==> src/rtl/cl_mem_arbiter_pkg.sv <==
// Shared definitions for the cache-line memory arbiter: FSM state and
// owner encodings, the default watchdog limit and a small owner helper.
package cl_mem_arbiter_pkg;

  typedef enum logic [1:0] {
    IDLE  = 2'd0,
    ISSUE = 2'd1,
    RESP  = 2'd2
  } state_e;

  typedef enum logic {
    OWN_I = 1'b0,
    OWN_D = 1'b1
  } owner_e;

  localparam int DEF_XLEN           = 64;
  localparam int DEF_CLSIZE         = 256;
  localparam int DEF_TIMEOUT_CYCLES = 4096;

  // The requester that is not `o`; used to advance the round-robin pointer.
  function automatic owner_e other_side(input owner_e o);
    return (o == OWN_I) ? OWN_D : OWN_I;
  endfunction

endpackage

==> src/rtl/cl_mem_arbiter_if.sv <==
// Bundle of the I-side, D-side and memory-side line ports of the arbiter.
// The slave modport is the arbiter's view; master is the environment's view
// (caches, atomic unit and memory controller together).
interface cl_mem_arbiter_if #(
  parameter int XLEN   = 64,
  parameter int CLSIZE = 256
);
  // I-cache refill path (read only)
  logic              i_strobe_i;
  logic [XLEN-1:0]   i_addr_i;
  logic              i_done_o;
  logic [CLSIZE-1:0] i_data_o;
  // D-cache / atomic unit path
  logic              d_strobe_i;
  logic [XLEN-1:0]   d_addr_i;
  logic              d_rw_i;
  logic [CLSIZE-1:0] d_data_i;
  logic              d_done_o;
  logic [CLSIZE-1:0] d_data_o;
  // Memory controller line port
  logic              m_strobe_o;
  logic [XLEN-1:0]   m_addr_o;
  logic              m_rw_o;
  logic [CLSIZE-1:0] m_data_o;
  logic              m_done_i;
  logic [CLSIZE-1:0] m_data_i;

  modport slave (
    input  i_strobe_i, i_addr_i, d_strobe_i, d_addr_i, d_rw_i, d_data_i,
           m_done_i, m_data_i,
    output i_done_o, i_data_o, d_done_o, d_data_o,
           m_strobe_o, m_addr_o, m_rw_o, m_data_o
  );

  modport master (
    output i_strobe_i, i_addr_i, d_strobe_i, d_addr_i, d_rw_i, d_data_i,
           m_done_i, m_data_i,
    input  i_done_o, i_data_o, d_done_o, d_data_o,
           m_strobe_o, m_addr_o, m_rw_o, m_data_o
  );
endinterface

==> src/rtl/cl_arb_pick.sv <==
// Two-input grant selector. With MEM_ARB_RR_EN defined it arbitrates
// round-robin using a pointer to the side favoured on the next tie; without
// it, D has fixed priority over I and no state is kept.
module cl_arb_pick
  import cl_mem_arbiter_pkg::*;
(
`ifdef MEM_ARB_RR_EN
  input  logic   clk_i,
  input  logic   rst_i,
  input  logic   grant_en,
`endif
  input  logic   i_req,
  input  logic   d_req,
  output owner_e winner
);

`ifdef MEM_ARB_RR_EN
  owner_e rr_q;

  // Tie goes to the pointed-at side; a lone requester always wins.
  // NOTE: always_comb assigns every output on every path, so no latch is inferred.
  always_comb begin
    winner = OWN_D;
    if (i_req && d_req) winner = rr_q;
    else if (i_req)     winner = OWN_I;
    else if (d_req)     winner = OWN_D;
  end

  // Pointer moves to the loser of each grant, so the next tie favours it.
  // NOTE: sequential state uses non-blocking (<=) so all flops update together.
  always_ff @(posedge clk_i or negedge rst_i) begin
    if (!rst_i)        rr_q <= OWN_I;
    else if (grant_en) rr_q <= other_side(winner);
  end
`else
  // Fixed priority: D first; I only when D is idle.
  always_comb begin
    winner = OWN_D;
    if (d_req)      winner = OWN_D;
    else if (i_req) winner = OWN_I;
  end
`endif

endmodule

==> src/rtl/cl_mem_arbiter.sv <==
// Two-port cache-line memory arbiter: serialises I-refill and D-side line
// transactions onto one memory port, routes completion and read data back to
// the granted side only, and raises a sticky watchdog flag when the memory
// port stays outstanding too long. Arbitration policy selected by
// MEM_ARB_RR_EN (round-robin when defined, D-over-I fixed priority otherwise).
module cl_mem_arbiter
  import cl_mem_arbiter_pkg::*;
#(
  parameter int XLEN           = DEF_XLEN,
  parameter int CLSIZE         = DEF_CLSIZE,
  parameter int TIMEOUT_CYCLES = DEF_TIMEOUT_CYCLES
) (
  input  logic            clk_i,
  input  logic            rst_i,
  cl_mem_arbiter_if.slave bus,
  output logic            timeout_o
);

  state_e            state_q, state_d;
  owner_e            owner_q, winner;
  logic              any_req, grant;
  logic              m_strobe, i_done, d_done;
  logic [XLEN-1:0]   m_addr_q;
  logic              m_rw_q;
  logic [CLSIZE-1:0] m_data_q, i_data_q, d_data_q;

  assign any_req = bus.i_strobe_i | bus.d_strobe_i;
  assign grant   = (state_q == IDLE) && any_req;

  cl_arb_pick u_pick (
`ifdef MEM_ARB_RR_EN
    .clk_i    (clk_i),
    .rst_i    (rst_i),
    .grant_en (grant),
`endif
    .i_req    (bus.i_strobe_i),
    .d_req    (bus.d_strobe_i),
    .winner   (winner)
  );

  // FSM state register.
  always_ff @(posedge clk_i or negedge rst_i) begin
    if (!rst_i) state_q <= IDLE;
    else        state_q <= state_d;
  end

  // Next state and handshake outputs; RESP never grants, giving the owner a
  // cycle to drop its strobe.
  always_comb begin
    state_d  = state_q;
    m_strobe = 1'b0;
    i_done   = 1'b0;
    d_done   = 1'b0;
    unique case (state_q)
      IDLE:  if (any_req) state_d = ISSUE;
      ISSUE: begin
        m_strobe = 1'b1;
        if (bus.m_done_i) state_d = RESP;
      end
      RESP: begin
        i_done  = (owner_q == OWN_I);
        d_done  = (owner_q == OWN_D);
        state_d = IDLE;
      end
      default: state_d = IDLE;
    endcase
  end

  // Request latch: requester inputs are only sampled at the grant edge.
  // NOTE: wide data registers get a reset too, since they drive ports whose
  // reset value is observable; there is no storage array here to leave unreset.
  always_ff @(posedge clk_i or negedge rst_i) begin
    if (!rst_i) begin
      owner_q  <= OWN_I;
      m_addr_q <= '0;
      m_rw_q   <= 1'b0;
      m_data_q <= '0;
    end else if (grant) begin
      owner_q <= winner;
      if (winner == OWN_D) begin
        m_addr_q <= bus.d_addr_i;
        m_rw_q   <= bus.d_rw_i;
        m_data_q <= bus.d_data_i;
      end else begin
        m_addr_q <= bus.i_addr_i;
        m_rw_q   <= 1'b0;
        m_data_q <= '0;
      end
    end
  end

  // Response capture into the owner's register; m_done_i outside ISSUE is ignored.
  always_ff @(posedge clk_i or negedge rst_i) begin
    if (!rst_i) begin
      i_data_q <= '0;
      d_data_q <= '0;
    end else if ((state_q == ISSUE) && bus.m_done_i) begin
      if (owner_q == OWN_D) d_data_q <= bus.m_data_i;
      else                  i_data_q <= bus.m_data_i;
    end
  end

  assign bus.m_strobe_o = m_strobe;
  assign bus.m_addr_o   = m_addr_q;
  assign bus.m_rw_o     = m_rw_q;
  assign bus.m_data_o   = m_data_q;
  assign bus.i_done_o   = i_done;
  assign bus.i_data_o   = i_data_q;
  assign bus.d_done_o   = d_done;
  assign bus.d_data_o   = d_data_q;

  generate
    if (TIMEOUT_CYCLES > 0) begin : g_wdog
      localparam int CW = $clog2(TIMEOUT_CYCLES + 1);
      logic [CW-1:0] cnt_q;
      logic          timeout_q;

      // Watchdog: restart at each grant, count ISSUE cycles without
      // completion, set the sticky flag at the limit; no abort.
      always_ff @(posedge clk_i or negedge rst_i) begin
        if (!rst_i) begin
          cnt_q     <= '0;
          timeout_q <= 1'b0;
        end else if (grant) begin
          cnt_q <= '0;
        end else if ((state_q == ISSUE) && !bus.m_done_i && !timeout_q) begin
          if (cnt_q == CW'(TIMEOUT_CYCLES - 1)) timeout_q <= 1'b1;
          else                                  cnt_q     <= cnt_q + CW'(1);
        end
      end

      assign timeout_o = timeout_q;
    end else begin : g_no_wdog
      assign timeout_o = 1'b0;
    end
  endgenerate

endmodule

==> src/flat_wrapper.sv <==
// flat-port wrapper written by rule: the top's interface ports become plain ports
module cl_mem_arbiter_flat import cl_mem_arbiter_pkg::*;
#(
  parameter int XLEN           = DEF_XLEN,
  parameter int CLSIZE         = DEF_CLSIZE,
  parameter int TIMEOUT_CYCLES = DEF_TIMEOUT_CYCLES
)
  (clk_i, rst_i, timeout_o, bus_i_strobe_i, bus_i_addr_i, bus_d_strobe_i, bus_d_addr_i, bus_d_rw_i, bus_d_data_i, bus_m_done_i, bus_m_data_i, bus_i_done_o, bus_i_data_o, bus_d_done_o, bus_d_data_o, bus_m_strobe_o, bus_m_addr_o, bus_m_rw_o, bus_m_data_o);
  cl_mem_arbiter_if #(.XLEN(XLEN), .CLSIZE(CLSIZE)) bus_i ();
  input  logic clk_i;
  input  logic rst_i;
  output logic timeout_o;
  input wire logic [$bits(bus_i.i_strobe_i)-1:0] bus_i_strobe_i;
  input wire logic [$bits(bus_i.i_addr_i)-1:0] bus_i_addr_i;
  input wire logic [$bits(bus_i.d_strobe_i)-1:0] bus_d_strobe_i;
  input wire logic [$bits(bus_i.d_addr_i)-1:0] bus_d_addr_i;
  input wire logic [$bits(bus_i.d_rw_i)-1:0] bus_d_rw_i;
  input wire logic [$bits(bus_i.d_data_i)-1:0] bus_d_data_i;
  input wire logic [$bits(bus_i.m_done_i)-1:0] bus_m_done_i;
  input wire logic [$bits(bus_i.m_data_i)-1:0] bus_m_data_i;
  output wire logic [$bits(bus_i.i_done_o)-1:0] bus_i_done_o;
  output wire logic [$bits(bus_i.i_data_o)-1:0] bus_i_data_o;
  output wire logic [$bits(bus_i.d_done_o)-1:0] bus_d_done_o;
  output wire logic [$bits(bus_i.d_data_o)-1:0] bus_d_data_o;
  output wire logic [$bits(bus_i.m_strobe_o)-1:0] bus_m_strobe_o;
  output wire logic [$bits(bus_i.m_addr_o)-1:0] bus_m_addr_o;
  output wire logic [$bits(bus_i.m_rw_o)-1:0] bus_m_rw_o;
  output wire logic [$bits(bus_i.m_data_o)-1:0] bus_m_data_o;
  assign bus_i.i_strobe_i = bus_i_strobe_i;
  assign bus_i.i_addr_i = bus_i_addr_i;
  assign bus_i.d_strobe_i = bus_d_strobe_i;
  assign bus_i.d_addr_i = bus_d_addr_i;
  assign bus_i.d_rw_i = bus_d_rw_i;
  assign bus_i.d_data_i = bus_d_data_i;
  assign bus_i.m_done_i = bus_m_done_i;
  assign bus_i.m_data_i = bus_m_data_i;
  assign bus_i_done_o = bus_i.i_done_o;
  assign bus_i_data_o = bus_i.i_data_o;
  assign bus_d_done_o = bus_i.d_done_o;
  assign bus_d_data_o = bus_i.d_data_o;
  assign bus_m_strobe_o = bus_i.m_strobe_o;
  assign bus_m_addr_o = bus_i.m_addr_o;
  assign bus_m_rw_o = bus_i.m_rw_o;
  assign bus_m_data_o = bus_i.m_data_o;
  cl_mem_arbiter #(.XLEN(XLEN), .CLSIZE(CLSIZE), .TIMEOUT_CYCLES(TIMEOUT_CYCLES)) u_core (.clk_i(clk_i), .rst_i(rst_i), .bus(bus_i), .timeout_o(timeout_o));
endmodule
==> config.mk <==
export PLATFORM = ihp-sg13g2
export DESIGN_NAME = cl_mem_arbiter_flat
export DESIGN_NICKNAME = d
export VERILOG_FILES = /design/src/rtl/cl_mem_arbiter_pkg.sv /design/src/rtl/cl_mem_arbiter_if.sv /design/src/rtl/cl_arb_pick.sv /design/src/rtl/cl_mem_arbiter.sv /design/src/flat_wrapper.sv
export SDC_FILE = /design/constraint.sdc
export NUM_CORES = 1
export LEC_CHECK = 0
export ABC_AREA = 1
export BUFFER_PORTS_ARGS = -buffer_cell sg13g2_buf_1
export CORE_AREA = 24 24 484 487
export CTS_CLUSTER_DIAMETER = 30
export DETAILED_ROUTE_END_ITERATION = 10
export DIE_AREA = 0 0 508 511
export GPL_TIMING_DRIVEN = 0
export PLACE_DENSITY = 0.51
export RECOVER_POWER = 25
export SYNTH_ARGS = -nofsm -noshare
export SYNTH_HDL_FRONTEND = slang
export SYNTH_SLANG_ARGS = --single-unit
==> constraint.sdc <==
create_clock -name clk_i -period 1.8 [get_ports clk_i]
set_input_delay 0.45 -clock clk_i [delete_from_list [all_inputs] [get_ports clk_i]]
set_output_delay 0.45 -clock clk_i [all_outputs]
set_load 0.1 [all_outputs]
# Word-level counts from Yosys, hierarchy flattened

Index checks and enable logic that the tools add are counted.

Logic and storage cells: 46
Flip-flop bits (word level): 850
Output and inout bits: 837
Input port bits: 646

Mux-type cells: 14
$add $sub $neg: 1
Reductions and logical operators: 13
Bitwise logic cells: 3
Equal/unequal tests: 6

Operators with widths:

| cell                    | count |
|---|---|
| $mux W256               | 1 |
| $mux W64                | 1 |
| $mux W13                | 3 |
| $add A13 B1 Y13 const B | 1 |
| $eq A13 B12 Y1 const B  | 1 |
| $reduce_and A2 Y1       | 4 |
| $mux W1                 | 6 |
| $logic_and A1 B1 Y1     | 4 |
| $mux W2                 | 2 |
| $ne A2 B1 Y1 const B    | 2 |
| $pmux W2 S2             | 1 |
| $reduce_and A3 Y1       | 1 |
| $eq A2 B1 Y1 const B    | 1 |
| $eq A2 B2 Y1 const B    | 1 |
| $logic_not A1 Y1        | 2 |
| $logic_not A2 Y1        | 1 |
| $ne A2 B2 Y1 const B    | 1 |
| $not A1 Y1              | 2 |
| $reduce_bool A2 Y1      | 1 |
| $or A1 B1 Y1            | 1 |

# Logic depth before layout (Yosys ltp)

Gate-level depths: netlist (run 1).

Depth in word-level cells: 5
Gate-level depth with buffers: 12
Mapped depth without buffers: 9

# Modules after synthesis

From an unflattened synthesis (run 1), not the netlist that was laid out.

Cells, all modules: 3478
Area, all modules: 62244.8 um^2

Modules (own cells, without submodules):

| module         | area each (um^2) | cells an instance | instances | seq. area each (um^2) |
|---|---|---|---|---|
| cl_mem_arbiter | 62226.7          | 3476              | 1         | 41640.5 |
| cl_arb_pick    | 18.1             | 2                 | 1         | 0.0 |

# Worst setup path after synthesis (run 1)

Ideal clock, no wire load.

Kind: register to register
Start point: register u_core.state_q[0]
End point: register u_core.g_wdog.cnt_q[10]
Arrival time: 1.510 ns
Path buffers: 1
Data required time: 1.683 ns
Setup time: 0.117 ns
Clock period less this slack: 1.627 ns
Path slack: 0.173 ns
Stages on the path, launching flop included: 10
Path through: dfrbpq_1 inv_1 nor2_1 nand2_1 nor2_1 nand2_2 inv_4 buf_8 nand2_1 nand2_1

Cells in the longest elaborated chain, start to end: 5
Elaborated cells on any way between the ends: 9
Classes of those cells: 2 x eq/ne; 1 x mux; 6 x reduce/logical

Ends and longest elaborated chain:

| item                              | RTL line              | RTL |
|---|---|---|
| start, declared                   | cl_mem_arbiter.sv:19  | `state_e state_q, state_d;` |
| start signal, assigned            | cl_mem_arbiter.sv:44  | `else state_q <= state_d;` |
| $eq A2 B1 Y1                      | cl_mem_arbiter.sv:126 | `end else if ((state_q == ISSUE) && !bus.m_done_i && !timeout_q) begin` |
| $logic_and A1 B1 Y1 (2 in series) | cl_mem_arbiter.sv:126 |  |
| $reduce_bool A2 Y1 (no line)      | -                     |  |
| $reduce_and A2 Y1 (no line)       | -                     |  |
| end signal, assigned              | cl_mem_arbiter.sv:128 | `else cnt_q <= cnt_q + CW'(1);` |
| end, declared                     | cl_mem_arbiter.sv:115 | `logic [CW-1:0] cnt_q;` |

Several ways; a longest one is shown, not always the timed one.
A chain may end at the register's enable or synchronous reset.

==> summary.md, run 1 <==
| Metric | Value |
|---|---|
| Status | finished with violations |
| Violated checks | fanout limit, setup timing |
| Max-slew violation count | 0 |
| Worst min-delay path startpoint | bus_d_data_i[211] |
| Largest net degree at the start of global routing | 17 |
| Vias in the first global route | 35100 |
| Leak | 7729 nW |
| Hold Path Depth | 3 |
| DR vias/cell | 5.873 |
| Synth top area share | 67.57% |
| Port Buffers | 1482 |
| WHS | 201.7 ps |
| First-pass DRT Iterations | 5 |
| Drt total wl | 290.4 mm |
| Post-synthesis sequential area ratio | 67.57% |
| Worst Clk Skew | 80.56 ps |
| Global route total overflow | 0 |
| Post-Synthesis Cells | 3461 |
| Starting Density | 29.30% |
| RSZ-0062 raised after global routing | yes |
| Initial antenna violation count | 15 |
| Root Buffer | buf_16 |
| Worst Hold Class | input pin to flip-flop |
| Row count | 121 |
| Clock-pin slew on the worst setup and hold paths | 20 ps |
| Reg2Reg Launch Point | u_core.state_q[1] |
| CP Class | input pin to asynchronous set/reset pin |
| Crit-path cells | buf_2 > buf_1 > buf_2 > buf_1 > buf_1 > buf_1 |
| WP data required | 2050 ps |
| Starting DRT DRC Count | 2947 |
| Slowest cell delay on critical path | 340 ps |
| Reg-to-Reg End | u_core.bus.m_addr_o[38] |
| Tmin final | 1866 ps |
| Finished Core Util | 48.82% |
| DRC | 0 |
| Maximum vdd drop | 0.02772 V |
| GRT Total Usage | 13.52% |
| Fin crit share | 103.6% |
| Max-fanout violation count | 1 |
| Post-synthesis compound-gate area fraction | 13.49% |
| Finished Layout Cells | 6233 |
| Setup crit start kind | input pin |
| Post-CTS Setup Inserts | 0 |
| Clock sink count | 850 |
| Wl on Metal2 | 142.7 mm |
| Mapped cell area | 61630 um^2 |
| Critical Path AT | 2110 ps |
| I/O pin cnt | 1483 |
| Routability cong. | 0.7331 |
| Area leader, netlist | dfrbpq_1 |
| Die X | 508 um |
| Mux share of post-synthesis cell area | 0% |
| CTS tree | built |
| TAP cells | 0 |
| Fin worst setup slack | -65.53 ps |
| Crit path buf inv count | 6 |
| Worst-margin pin slew | 657.4 ps |
| Area Growth Syn to Fin | 66.60% |
| Leading cell type in the layout, fill and taps excluded | buf_1 |
| First-pass GRT wire length | 364.1 mm |
| Post-route total power | 135.1 mW |
| Die ar. | 259600 um^2 |
| Crit-path max FO | 8 |
| Fmax | 536.0 MHz |
| Hold EP | u_core.bus.m_data_o[211] |
| Layout cell share with drive strength beyond 1 | 16.60% |
| # Max-Cap Violations | 0 |
| Cells after DPL | 5289 |
| Htree depth | 6 |
| Net count after synthesis | 4107 |
| Drt wl/cell | 46.59 um |
| PD cells | 1316 nW/um^2 |
| R2R depth | 10 |
| Metal3 WL post-DR | 131.8 mm |
| Synthesis warning total | 1 |
| Via Count | 36610 |
| CP Capture Type | asynchronous set/reset pin |
| Final Setup Violations | 37 |
| Final ANT Viol Nets | 0 |
| Setup WS pre-CTS | -882.7 ps |
| Crit-path slowest cell | buf_1 |
| Combinational family with the most area after synthesis | compound AO/OA/AOI/OAI gates |
| Final net count | 6658 |
| Largest cells by area after synthesis | dfrbpq_1, o21ai_1, nand2_1 |
| Most frequent cells in the layout | buf_1, dfrbpq_1, nand2_1 |
| Synth Area per Inst | 17.81 um^2 |
| Register bit total from synthesis | 850 |
| Die height | 511 um |
| Simple-gate share of the synthesized area | 10.86% |
| Worst-case clock buffer depth | 4 |
| TritonCTS Buffers | 361 |
| Crit-path most repeated cell | buf_1 |
| Cell family with most CP delay | buffers and inverters |
| Synth cell types | 20 |
| Skew-Pair Late Insertion Delay | 500 ps |
| Xor/xnor share of the synthesized area | 0.1649% |
| Max_slew headroom | 73.78% |
| Area of the core | 210300 um^2 |
| R2r setup slk | 130 ps |
| Routed wl Metal4 | 15.40 mm |
| Fin. Hold Viols | 0 |
| Dpl hpwl | 241.0 mm |
worst min-delay path, delay by kind of cell:
family,cells,cell delay [ps]
buffers and inverters,2,80
AO/OA/AOI/OAI,1,50
logic make-up after synthesis:
logic type / after synthesis
flip-flops: 850
AO/OA/AOI/OAI: 904
AND/OR/NAND/NOR: 897
XOR/XNOR: 7
buffers and inverters: 803
timing repair:
item / in CTS / in global routing
pin swaps: 0 / 1
resized for setup: 37 / 705
hold endpoints to repair: 0 / 570
hold buffers: 0 / 361
setup endpoints to repair: 538 / 592
registers in the layout (all words and copies together) (netlist names), 2 cells and up:
register and cells:
u_core.bus.d_data_o 256, u_core.bus.i_data_o 256, u_core.bus.m_data_o 256, u_core.bus.m_addr_o 64, u_core.g_wdog.cnt_q 13, u_core.state_q 2
worst max path at each step:
stage / startpoint / endpoint / depth (start not counted)
floorplan: u_core.state_q[0] / u_core.g_wdog.cnt_q[10] / 9
global placement: rst_i / u_core.bus.m_data_o[7] / 1
detailed placement: rst_i / u_core.bus.m_addr_o[37] / 7
CTS: u_core.state_q[1] / u_core.bus.m_data_o[185] / 11
global route: u_core.bus.m_data_o[115] / bus_m_data_o[115] / 1
finish: rst_i / u_core.bus.m_addr_o[30] / 6
metal layers:
metal	global-route usage [%]	part of all wire, %	vias up
Metal4	0.7761	5.3	40
Metal2	31.67	49	18110
Metal1	-	-	16990
Metal5	0.01947	0.16	-
Metal3	22.53	45	1467
metrics by stage:
stage	area [um^2]	TNS [ps]
finish	102700	-1383
global route	102700	-158.9
CTS	94620	0
detailed placement	74890	-574160
global placement	72380	-
floorplan	61630	0
cell usage after synthesis:
master	count
xor2_1	4
dfrbpq_1	850
buf_2	24
a22oi_1	64
buf_8	3
inv_1	589
nor2b_1	2
a21oi_1	67
buf_4	3
buf_1	183
nor3_2	2
nand3_1	14
nand2_2	2
xnor2_1	3
nor3_1	4
nor2_1	7
inv_4	1
nand2_1	800
o21ai_1	773
nand2b_1	66
power by group:
group | total (mW) | internal (mW) | switching (mW)
combinational | 50.1 | 8.46 | 41.6
sequential | 40.8 | 37.5 | 3.29
clock | 44.3 | 33.4 | 10.9
total | 135 | 79.3 | 55.8
final cells by class:
type                            instances  area [um^2]
Fill cell                           11890       107600
Sequential cell                       850        41640
Timing Repair Buffer                 2188        21310
Clock buffer                          420        18640
Multi-Input combinational cell       1808        15120
Inverter                              590         3217
Buffer                                213         1716
Clock inverter                        161         1014
Antenna cell                            3        16.33
Note: power is estimated with default switching activity, not from simulation.
==> run 2, diff against run 1 <==
--- a/config.mk
+++ b/config.mk
@@ -14,6 +14,7 @@
 export GPL_TIMING_DRIVEN = 0
 export PLACE_DENSITY = 0.51
 export RECOVER_POWER = 25
+export SETUP_SLACK_MARGIN = 0.2
 export SYNTH_ARGS = -nofsm -noshare
 export SYNTH_HDL_FRONTEND = slang
 export SYNTH_SLANG_ARGS = --single-unit
==> summary.md, run 2 (synthesis gave the netlist of run 1 again) <==
| Metric | Value |
|---|---|
| Status | finished with violations (unchanged) |
| Row count | 121 (unchanged) |
| Largest net degree at the start of global routing | 17 (unchanged) |
| R2r setup slk | 130 ps (about the same) |
| Worst Hold Class | input pin to flip-flop (unchanged) |
| Area of the core | 210300 um^2 (unchanged) |
| Starting DRT DRC Count | 3055 (was 2947) |
| Maximum vdd drop | 0.05056 V (was 0.02772 V) |
| Worst Clk Skew | 84.84 ps (was 80.56 ps) |
| Vias in the first global route | 35120 (was 35100) |
| Skew-Pair Late Insertion Delay | 500 ps (about the same) |
| Sw frac | 40.62% (was 41.29%) |
| Clock-pin slew on the worst setup and hold paths | 20 ps (about the same) |
| DR vias/cell | 5.869 (was 5.873) |
| Area Growth Syn to Fin | 72.40% (was 66.60%) |
| Comb power frac | 38.3% (was 37.1%) |
| PD cells | 1308 nW/um^2 (was 1316 nW/um^2) |
| RSZ-0062 raised after global routing | yes (unchanged) |
| Fin. Hold Viols | 0 (unchanged) |
| Finished Layout Cells | 6256 (was 6233) |
| TritonCTS Buffers | 361 (unchanged) |
| Dpl hpwl | 241.0 mm (unchanged) |
| First-pass GRT wire length | 364.1 mm (about the same) |
| Fin worst setup slack | -103.6 ps (was -65.53 ps) |
| Internal power | 82.48 mW (was 79.31 mW) |
| Fin crit share | 105.8% (was 103.6%) |
| Max_slew headroom | 76.36% (was 73.78%) |
| Via Count | 36720 (was 36610) |
| Fill cells | 11570 (was 11890) |
| Global route total overflow | 0 (unchanged) |
| Port Buffers | 1482 (unchanged) |
| Root Buffer | buf_16 (unchanged) |
| Max-fanout violation count | 1 (unchanged) |
| Reg2Reg Launch Point | u_core.state_q[0] (was u_core.state_q[1]) |
| Final ANT Viol Nets | 0 (unchanged) |
| Die X | 508 um (unchanged) |
| First-pass DRT Iterations | 5 (unchanged) |
| GRT Total Usage | 13.52% (about the same) |
| Area of the multi-input gates | 15140 um^2 (was 15120 um^2) |
| TAP cells | 0 (unchanged) |
| WHS | 199.7 ps (was 201.7 ps) |
| Power share of the sequential group | 29.8% (was 30.2%) |
| Max-slew violation count | 0 (unchanged) |
| Clock share of power | 31.9% (was 32.8%) |
| Die height | 511 um (unchanged) |
| Most frequent cells in the layout | buf_1, dfrbpq_1, nand2_1 (unchanged) |
| Setup crit start kind | input pin (unchanged) |
| Post-DP Area | 74890 um^2 (unchanged) |
| WP data required | 2050 ps (about the same) |
| Crit-path max FO | 8 (unchanged) |
| Final net count | 6678 (was 6658) |
| Worst setup path end | u_core.bus.d_data_o[43] (was u_core.bus.m_addr_o[30]) |
| Fin Setup TNS | -1770 ps (was -1383 ps) |
| Starting Density | 29.30% (unchanged) |
| R2R depth | 10 (unchanged) |
| Die ar. | 259600 um^2 (unchanged) |
| I/O pin cnt | 1483 (unchanged) |
| Initial antenna violation count | 18 (was 15) |
| Tmin final | 1904 ps (was 1866 ps) |
| Fmax | 525.3 MHz (was 536.0 MHz) |
| CP Launch Point | rst_i (unchanged) |
| Htree depth | 6 (unchanged) |
| P_sw | 56.44 mW (was 55.79 mW) |
| Fin area | 106200 um^2 (was 102700 um^2) |
| Final Setup Violations | 24 (was 37) |
| CP Class | input pin to asynchronous set/reset pin (unchanged) |
| Leak | 7647 nW (was 7729 nW) |
| Worst-case clock buffer depth | 4 (unchanged) |
| Violated checks | fanout limit, setup timing (unchanged) |
| CTS tree | built (unchanged) |
| Leading cell type in the layout, fill and taps excluded | buf_1 (unchanged) |
| Reg area | 41710 um^2 (was 41640 um^2) |
| Worst-margin pin slew | 592.8 ps (was 657.4 ps) |
| Drt wl/cell | 46.69 um (was 46.59 um) |
| Cells after DPL | 5289 (unchanged) |
| Reg-to-Reg End | u_core.bus.i_data_o[148] (was u_core.bus.m_addr_o[38]) |
| DRC | 0 (unchanged) |
| Clock sink count | 850 (unchanged) |
| Routability cong. | 0.7331 (unchanged) |
| Drt total wl | 292.1 mm (was 290.4 mm) |
| CP Capture Type | asynchronous set/reset pin (unchanged) |
| Post-route total power | 138.9 mW (was 135.1 mW) |
| Layout cell share with drive strength beyond 1 | 19.39% (was 16.60%) |
| Critical Path AT | 2150 ps (was 2110 ps) |
| # Max-Cap Violations | 0 (unchanged) |
run 2: changes by cell type in the layout (fill, tap and decap cells not counted), sizes merged:
cell | previous run | this run
antennanp | 3 | 6
buf | 2460 | 2480
run 2: power groups by stage:
stage,clock network [mW],registers [mW],logic [mW]
final,44.3,41.4,53.3
after CTS,44.1,40.4,47.5
after global placement,0,42.3,46.2
after global routing,45.4,41.8,54.9
after detailed placement,0,40.4,47.1
after floorplan,0,68.5,5.99
run 2: final cells by class:
type                       count  share of cell area (%)
buffer                       213                   1.593
timing repair buffer        2208                   23.35
inverter                     590                   3.028
clock inverter               161                  0.9546
sequential                   850                   39.26
clock buffer                 420                   17.54
multi-input combinational   1808                   14.25
antenna                        6                 0.03074
run 2: worst min path at each step:
| stage | from | to | depth (start not counted) |
|---|---|---|---|
| floorplan | u_core.g_wdog.cnt_q[12] | u_core.g_wdog.cnt_q[11] | 1 |
| global placement | u_core.g_wdog.cnt_q[12] | u_core.g_wdog.cnt_q[11] | 1 |
| detailed placement | u_core.g_wdog.cnt_q[12] | u_core.g_wdog.cnt_q[11] | 1 |
| CTS | bus_i_addr_i[22] | u_core.bus.m_addr_o[22] | 3 |
| global route | bus_d_data_i[10] | u_core.bus.m_data_o[10] | 3 |
| finish | bus_d_data_i[226] | u_core.bus.m_data_o[226] | 3 |
run 2: metal layers:
metal	wire, um	vias to the layer above	GRT usage, %
Metal3	132000	1447	22.54
Metal4	14950	59	0.7905
Metal2	144600	18180	31.65
Metal1	-	17030	-
Metal5	525	-	0
run 2: per-stage QoR:
stage | worst slack [ps] | util (%)
after floorplan | 173.2 | -
after global placement | -20900 | 34.42
after detailed placement | -882.7 | 35.61
after CTS | 169.2 | 45.18
after global routing | 23.79 | 50.51
final | -103.6 | 50.52
run 2: timing repair:
item,4_1_cts,5_1_grt
pin swaps,2,1
endpoints found under the hold margin,0,570
resized for setup,182,1135
endpoints found under the setup margin,1231,915
setup buffers,2,17
hold buffers,0,361
run 2: critical path, stage by stage:
cell,delay (ps)
buf_1,60
buf_2,200
buf_1,330
buf_2,270
buf_1,270
buf_1,290
buf_1,290
==> run 3, diff against run 2 <==
--- a/config.mk
+++ b/config.mk
@@ -5,14 +5,14 @@
 export SDC_FILE = /design/constraint.sdc
 export NUM_CORES = 1
 export LEC_CHECK = 0
-export ABC_AREA = 1
 export BUFFER_PORTS_ARGS = -buffer_cell sg13g2_buf_1
-export CORE_AREA = 24 24 484 487
+export CAP_MARGIN = 5
+export CORE_AREA = 24 24 479 482
 export CTS_CLUSTER_DIAMETER = 30
 export DETAILED_ROUTE_END_ITERATION = 10
-export DIE_AREA = 0 0 508 511
+export DIE_AREA = 0 0 503 506
 export GPL_TIMING_DRIVEN = 0
-export PLACE_DENSITY = 0.51
+export PLACE_DENSITY_LB_ADDON = 0.25
 export RECOVER_POWER = 25
 export SETUP_SLACK_MARGIN = 0.2
 export SYNTH_ARGS = -nofsm -noshare
==> summary.md, run 3 <==
| Metric | Value |
|---|---|
| CP Class | input pin to asynchronous set/reset pin (unchanged) |
| Via Count | 27510 (was 36720) |
| Post-Synthesis Cells | 2378 (was 3461) |
| Routability cong. | 0.6758 (was 0.7331) |
| R2r setup slk | 190 ps (was 130 ps) |
| Post-DP Area | 73220 um^2 (was 74890 um^2) |
| Setup crit start kind | input pin (unchanged) |
| Skew-Pair Late Insertion Delay | 420 ps (was 500 ps) |
| Dpl hpwl | 204.2 mm (was 241.0 mm) |
| First-pass DRT Iterations | 5 (unchanged) |
| Synth cell types | 27 (was 20) |
| Synth top area share | 68.99% (was 67.57%) |
| Port Buffers | 1481 (was 1482) |
| I/O pin cnt | 1483 (unchanged) |
| Max_slew headroom | 78.58% (was 76.36%) |
| Hold EP | u_core.state_q[0] (was u_core.bus.m_data_o[226]) |
| Htree depth | 6 (unchanged) |
| Worst Clk Skew | 8.984 ps (was 84.84 ps) |
| Status | finished with violations (unchanged) |
| Final ANT Viol Nets | 0 (unchanged) |
| Final net count | 5134 (was 6678) |
| CTS tree | built (unchanged) |
| Comb power frac | 39.1% (was 38.3%) |
| Fin area | 91610 um^2 (was 106200 um^2) |
| Fin worst setup slack | 144.9 ps (was -103.6 ps) |
| Leading cell type in the layout, fill and taps excluded | buf_1 (unchanged) |
| Root Buffer | buf_16 (unchanged) |
| Net count after synthesis | 3024 (was 4107) |
| Sw frac | 41.50% (was 40.62%) |
| Crit path buf inv count | 6 (was 7) |
| DRC | 0 (unchanged) |
| Area leader, netlist | dfrbpq_1 (unchanged) |
| R2R depth | 10 (unchanged) |
| Cell family with most CP delay | buffers and inverters (unchanged) |
| Clock-pin slew on the worst setup and hold paths | 20 ps (about the same) |
| Finished Core Util | 44.43% (was 50.52%) |
| Reg2Reg Launch Point | u_core.state_q[0] (unchanged) |
| Crit-path most repeated cell | buf_1 (unchanged) |
| Drt total wl | 240.3 mm (was 292.1 mm) |
| TritonCTS Buffers | 334 (was 361) |
| P_sw | 54.85 mW (was 56.44 mW) |
| Die ar. | 254500 um^2 (was 259600 um^2) |
| Worst-margin pin slew | 537.1 ps (was 592.8 ps) |
| Power share of the sequential group | 31.5% (was 29.8%) |
| Starting Density | 29.28% (was 29.30%) |
| Largest net degree at the start of global routing | 17 (unchanged) |
| Final Setup Violations | 0 (was 24) |
| Global route total overflow | 0 (unchanged) |
| Worst-case clock buffer depth | 4 (unchanged) |
| Starting DRT DRC Count | 1608 (was 3055) |
| Reg-to-Reg End | u_core.bus.d_data_o[49] (was u_core.bus.i_data_o[148]) |
| Tmin final | 1655 ps (was 1904 ps) |
| Internal power | 77.31 mW (was 82.48 mW) |
| Metal4 Resource Use GR | 0.2066% (was 0.7905%) |
| Row count | 120 (was 121) |
| Most frequent cells in the layout | buf_1, dfrbpq_1, mux2_1 (was buf_1, dfrbpq_1, nand2_1) |
| TAP cells | 0 (unchanged) |
| WP data required | 2030 ps (was 2050 ps) |
| Synth cell count leaders | dfrbpq_1, mux2_1, inv_1 (was dfrbpq_1, nand2_1, o21ai_1) |
| PD cells | 1443 nW/um^2 (was 1308 nW/um^2) |
| Violated checks | fanout limit (was fanout limit, setup timing) |
| First-pass GRT wire length | 309.8 mm (was 364.1 mm) |
| Die X | 503 um (was 508 um) |
| RSZ-0062 raised after global routing | yes (unchanged) |
| Critical Path AT | 1890 ps (was 2150 ps) |
| Maximum vdd drop | 0.02222 V (was 0.05056 V) |
| Synth Flop Type | dfrbpq_1 (unchanged) |
| Fin Setup TNS | 0 ps (was -1770 ps) |
| Post-synthesis sequential area ratio | 68.99% (was 67.57%) |
| Die height | 506 um (was 511 um) |
| Vias in the first global route | 29240 (was 35120) |
| Synthesis warning total | 1 (unchanged) |
| Mapped cell area | 60370 um^2 (was 61630 um^2) |
| Register bit total from synthesis | 850 (unchanged) |
| Max-slew violation count | 0 (unchanged) |
| Worst min-delay path startpoint | bus_m_done_i (was bus_d_data_i[226]) |
| Largest cells by area after synthesis | dfrbpq_1, mux2_1, a22oi_1 (was dfrbpq_1, o21ai_1, nand2_1) |
| Worst Hold Class | input pin to flip-flop (unchanged) |
| Max-fanout violation count | 1 (unchanged) |
| GRT Total Usage | 11.69% (was 13.52%) |
| Initial antenna violation count | 27 (was 18) |
| Fmax | 604.2 MHz (was 525.3 MHz) |
| Setup WS pre-CTS | -749.1 ps (was -882.7 ps) |
| Most frequent cell after synthesis | dfrbpq_1 (unchanged) |
| Clock sink count | 850 (unchanged) |
| Fin crit share | 91.95% (was 105.8%) |
| Slowest cell delay on critical path | 290 ps (was 330 ps) |
| Number of hold buffers added after cts | 0 (unchanged) |
| Hold Path Depth | 2 (was 3) |
| Crit-path cells | buf_2 > buf_1 > buf_1 > buf_1 > buf_1 > buf_1 (was buf_1 > buf_2 > buf_1 > buf_2 > buf_1 > buf_1 > buf_1) |
| Fin. Hold Viols | 0 (unchanged) |
| Layout cell share with drive strength beyond 1 | 19.97% (was 19.39%) |
| GR Util Metal3 | 20.19% (was 22.54%) |
| DR vias/cell | 5.911 (was 5.869) |
| Leak | 8067 nW (was 7647 nW) |
| Area Growth Syn to Fin | 51.75% (was 72.40%) |
| # Max-Cap Violations | 0 (unchanged) |
| Crit-path max FO | 8 (unchanged) |
| Drt wl/cell | 51.63 um (was 46.69 um) |
| Metal2 GRT Util | 26.91% (was 31.65%) |
| Synth Area per Inst | 25.39 um^2 (was 17.81 um^2) |
| Area of the core | 206200 um^2 (was 210300 um^2) |
| Clock share of power | 29.4% (was 31.9%) |
| CP Capture Type | asynchronous set/reset pin (unchanged) |
| GRT busiest layer | Metal2 (unchanged) |
| Crit-path slowest cell | buf_1 (unchanged) |
[run 3: changes by cell type after synthesis, moves of 11 or more]
cell | previous run | this run
o21ai_1 | 773 | 68
and2_1 | 0 | 74
nand2b_1 | 66 | 3
buf_1 | 183 | 24
inv_1 | 589 | 263
nand2_1 | 800 | 69
mux2_1 | 0 | 518
buf_4 | 3 | 14
buf_2 | 24 | 72
buf_8 | 3 | 48
a22oi_1 | 64 | 257
[run 3: final cells by class]
class	count	area, um^2
repair buffers	1774	14110
inverters	264	1450
diodes	7	38.10
clock buffers	377	16270
flip-flops and latches	850	41640
fillers	11680	114600
multi-input cells	1106	15120
clock inverters	118	771.1
plain buffers	158	2205
[run 3: logic make-up (layout without fill, tap and decap cells)]
group                  Yosys count  count (layout)  share of synthesized area [%]
multiplexers                   518             518                          15.57
AO/OA/AOI/OAI                  401             401                          6.831
other                            0               7                              0
flip-flops                     850             850                          68.99
buffers and inverters          422            2691                          5.973
AND/OR/NAND/NOR                187             187                          2.639
[run 3: worst max path at each step]
stage                            startpoint                       end  slack (ps)  depth (start not counted)
final                                 rst_i  u_core.bus.d_data_o[146]         140                          6
after global routing      u_core.state_q[0]   u_core.bus.d_data_o[50]         100                         10
after CTS                 u_core.state_q[1]   u_core.bus.i_data_o[42]          90                         11
after detailed placement     bus_d_strobe_i   u_core.bus.m_data_o[82]        -750                         11
after global placement                rst_i   u_core.bus.m_addr_o[56]      -20090                          1
after floorplan           u_core.state_q[1]              bus_i_done_o         420                          2
[run 3: through the flow]
| stage | power (mW) | instances | hold slack, ps |
|---|---|---|---|
| 2_1_floorplan | 79.97 | 2378 | 271.1 |
| 3_3_place_gp | 93.29 | 3859 | 271.5 |
| 3_5_place_dp | 92.14 | 4148 | 274.3 |
| 4_1_cts | 131.4 | 4645 | 87.60 |
| 5_1_grt | 135.3 | 4649 | 61.35 |
| 6_report | 132.2 | 4654 | 221.2 |
[run 3: power groups by stage]
stage                     combinational [mW]  clock [mW]  sequential (mW)
final                                   51.6        38.9             41.7
after global routing                    53.1        39.9             42.3
after CTS                               51.0        38.9             41.6
after detailed placement                50.6           0             41.6
after global placement                  49.8           0             43.5
after floorplan                         8.00           0             72.0
[run 3: repair_timing]
item,4_1_cts,5_1_grt
pin swaps,0,1
resized for setup,168,307
setup endpoints to repair,799,729
gates cloned,0,0
setup buffers,2,2
[run 3: metal layers]
layer | share of wire [%] | routed length (um)
Metal5 | 0.15 | 356
Metal4 | 2.5 | 5896
Metal3 | 47 | 114100
Metal2 | 50 | 120000
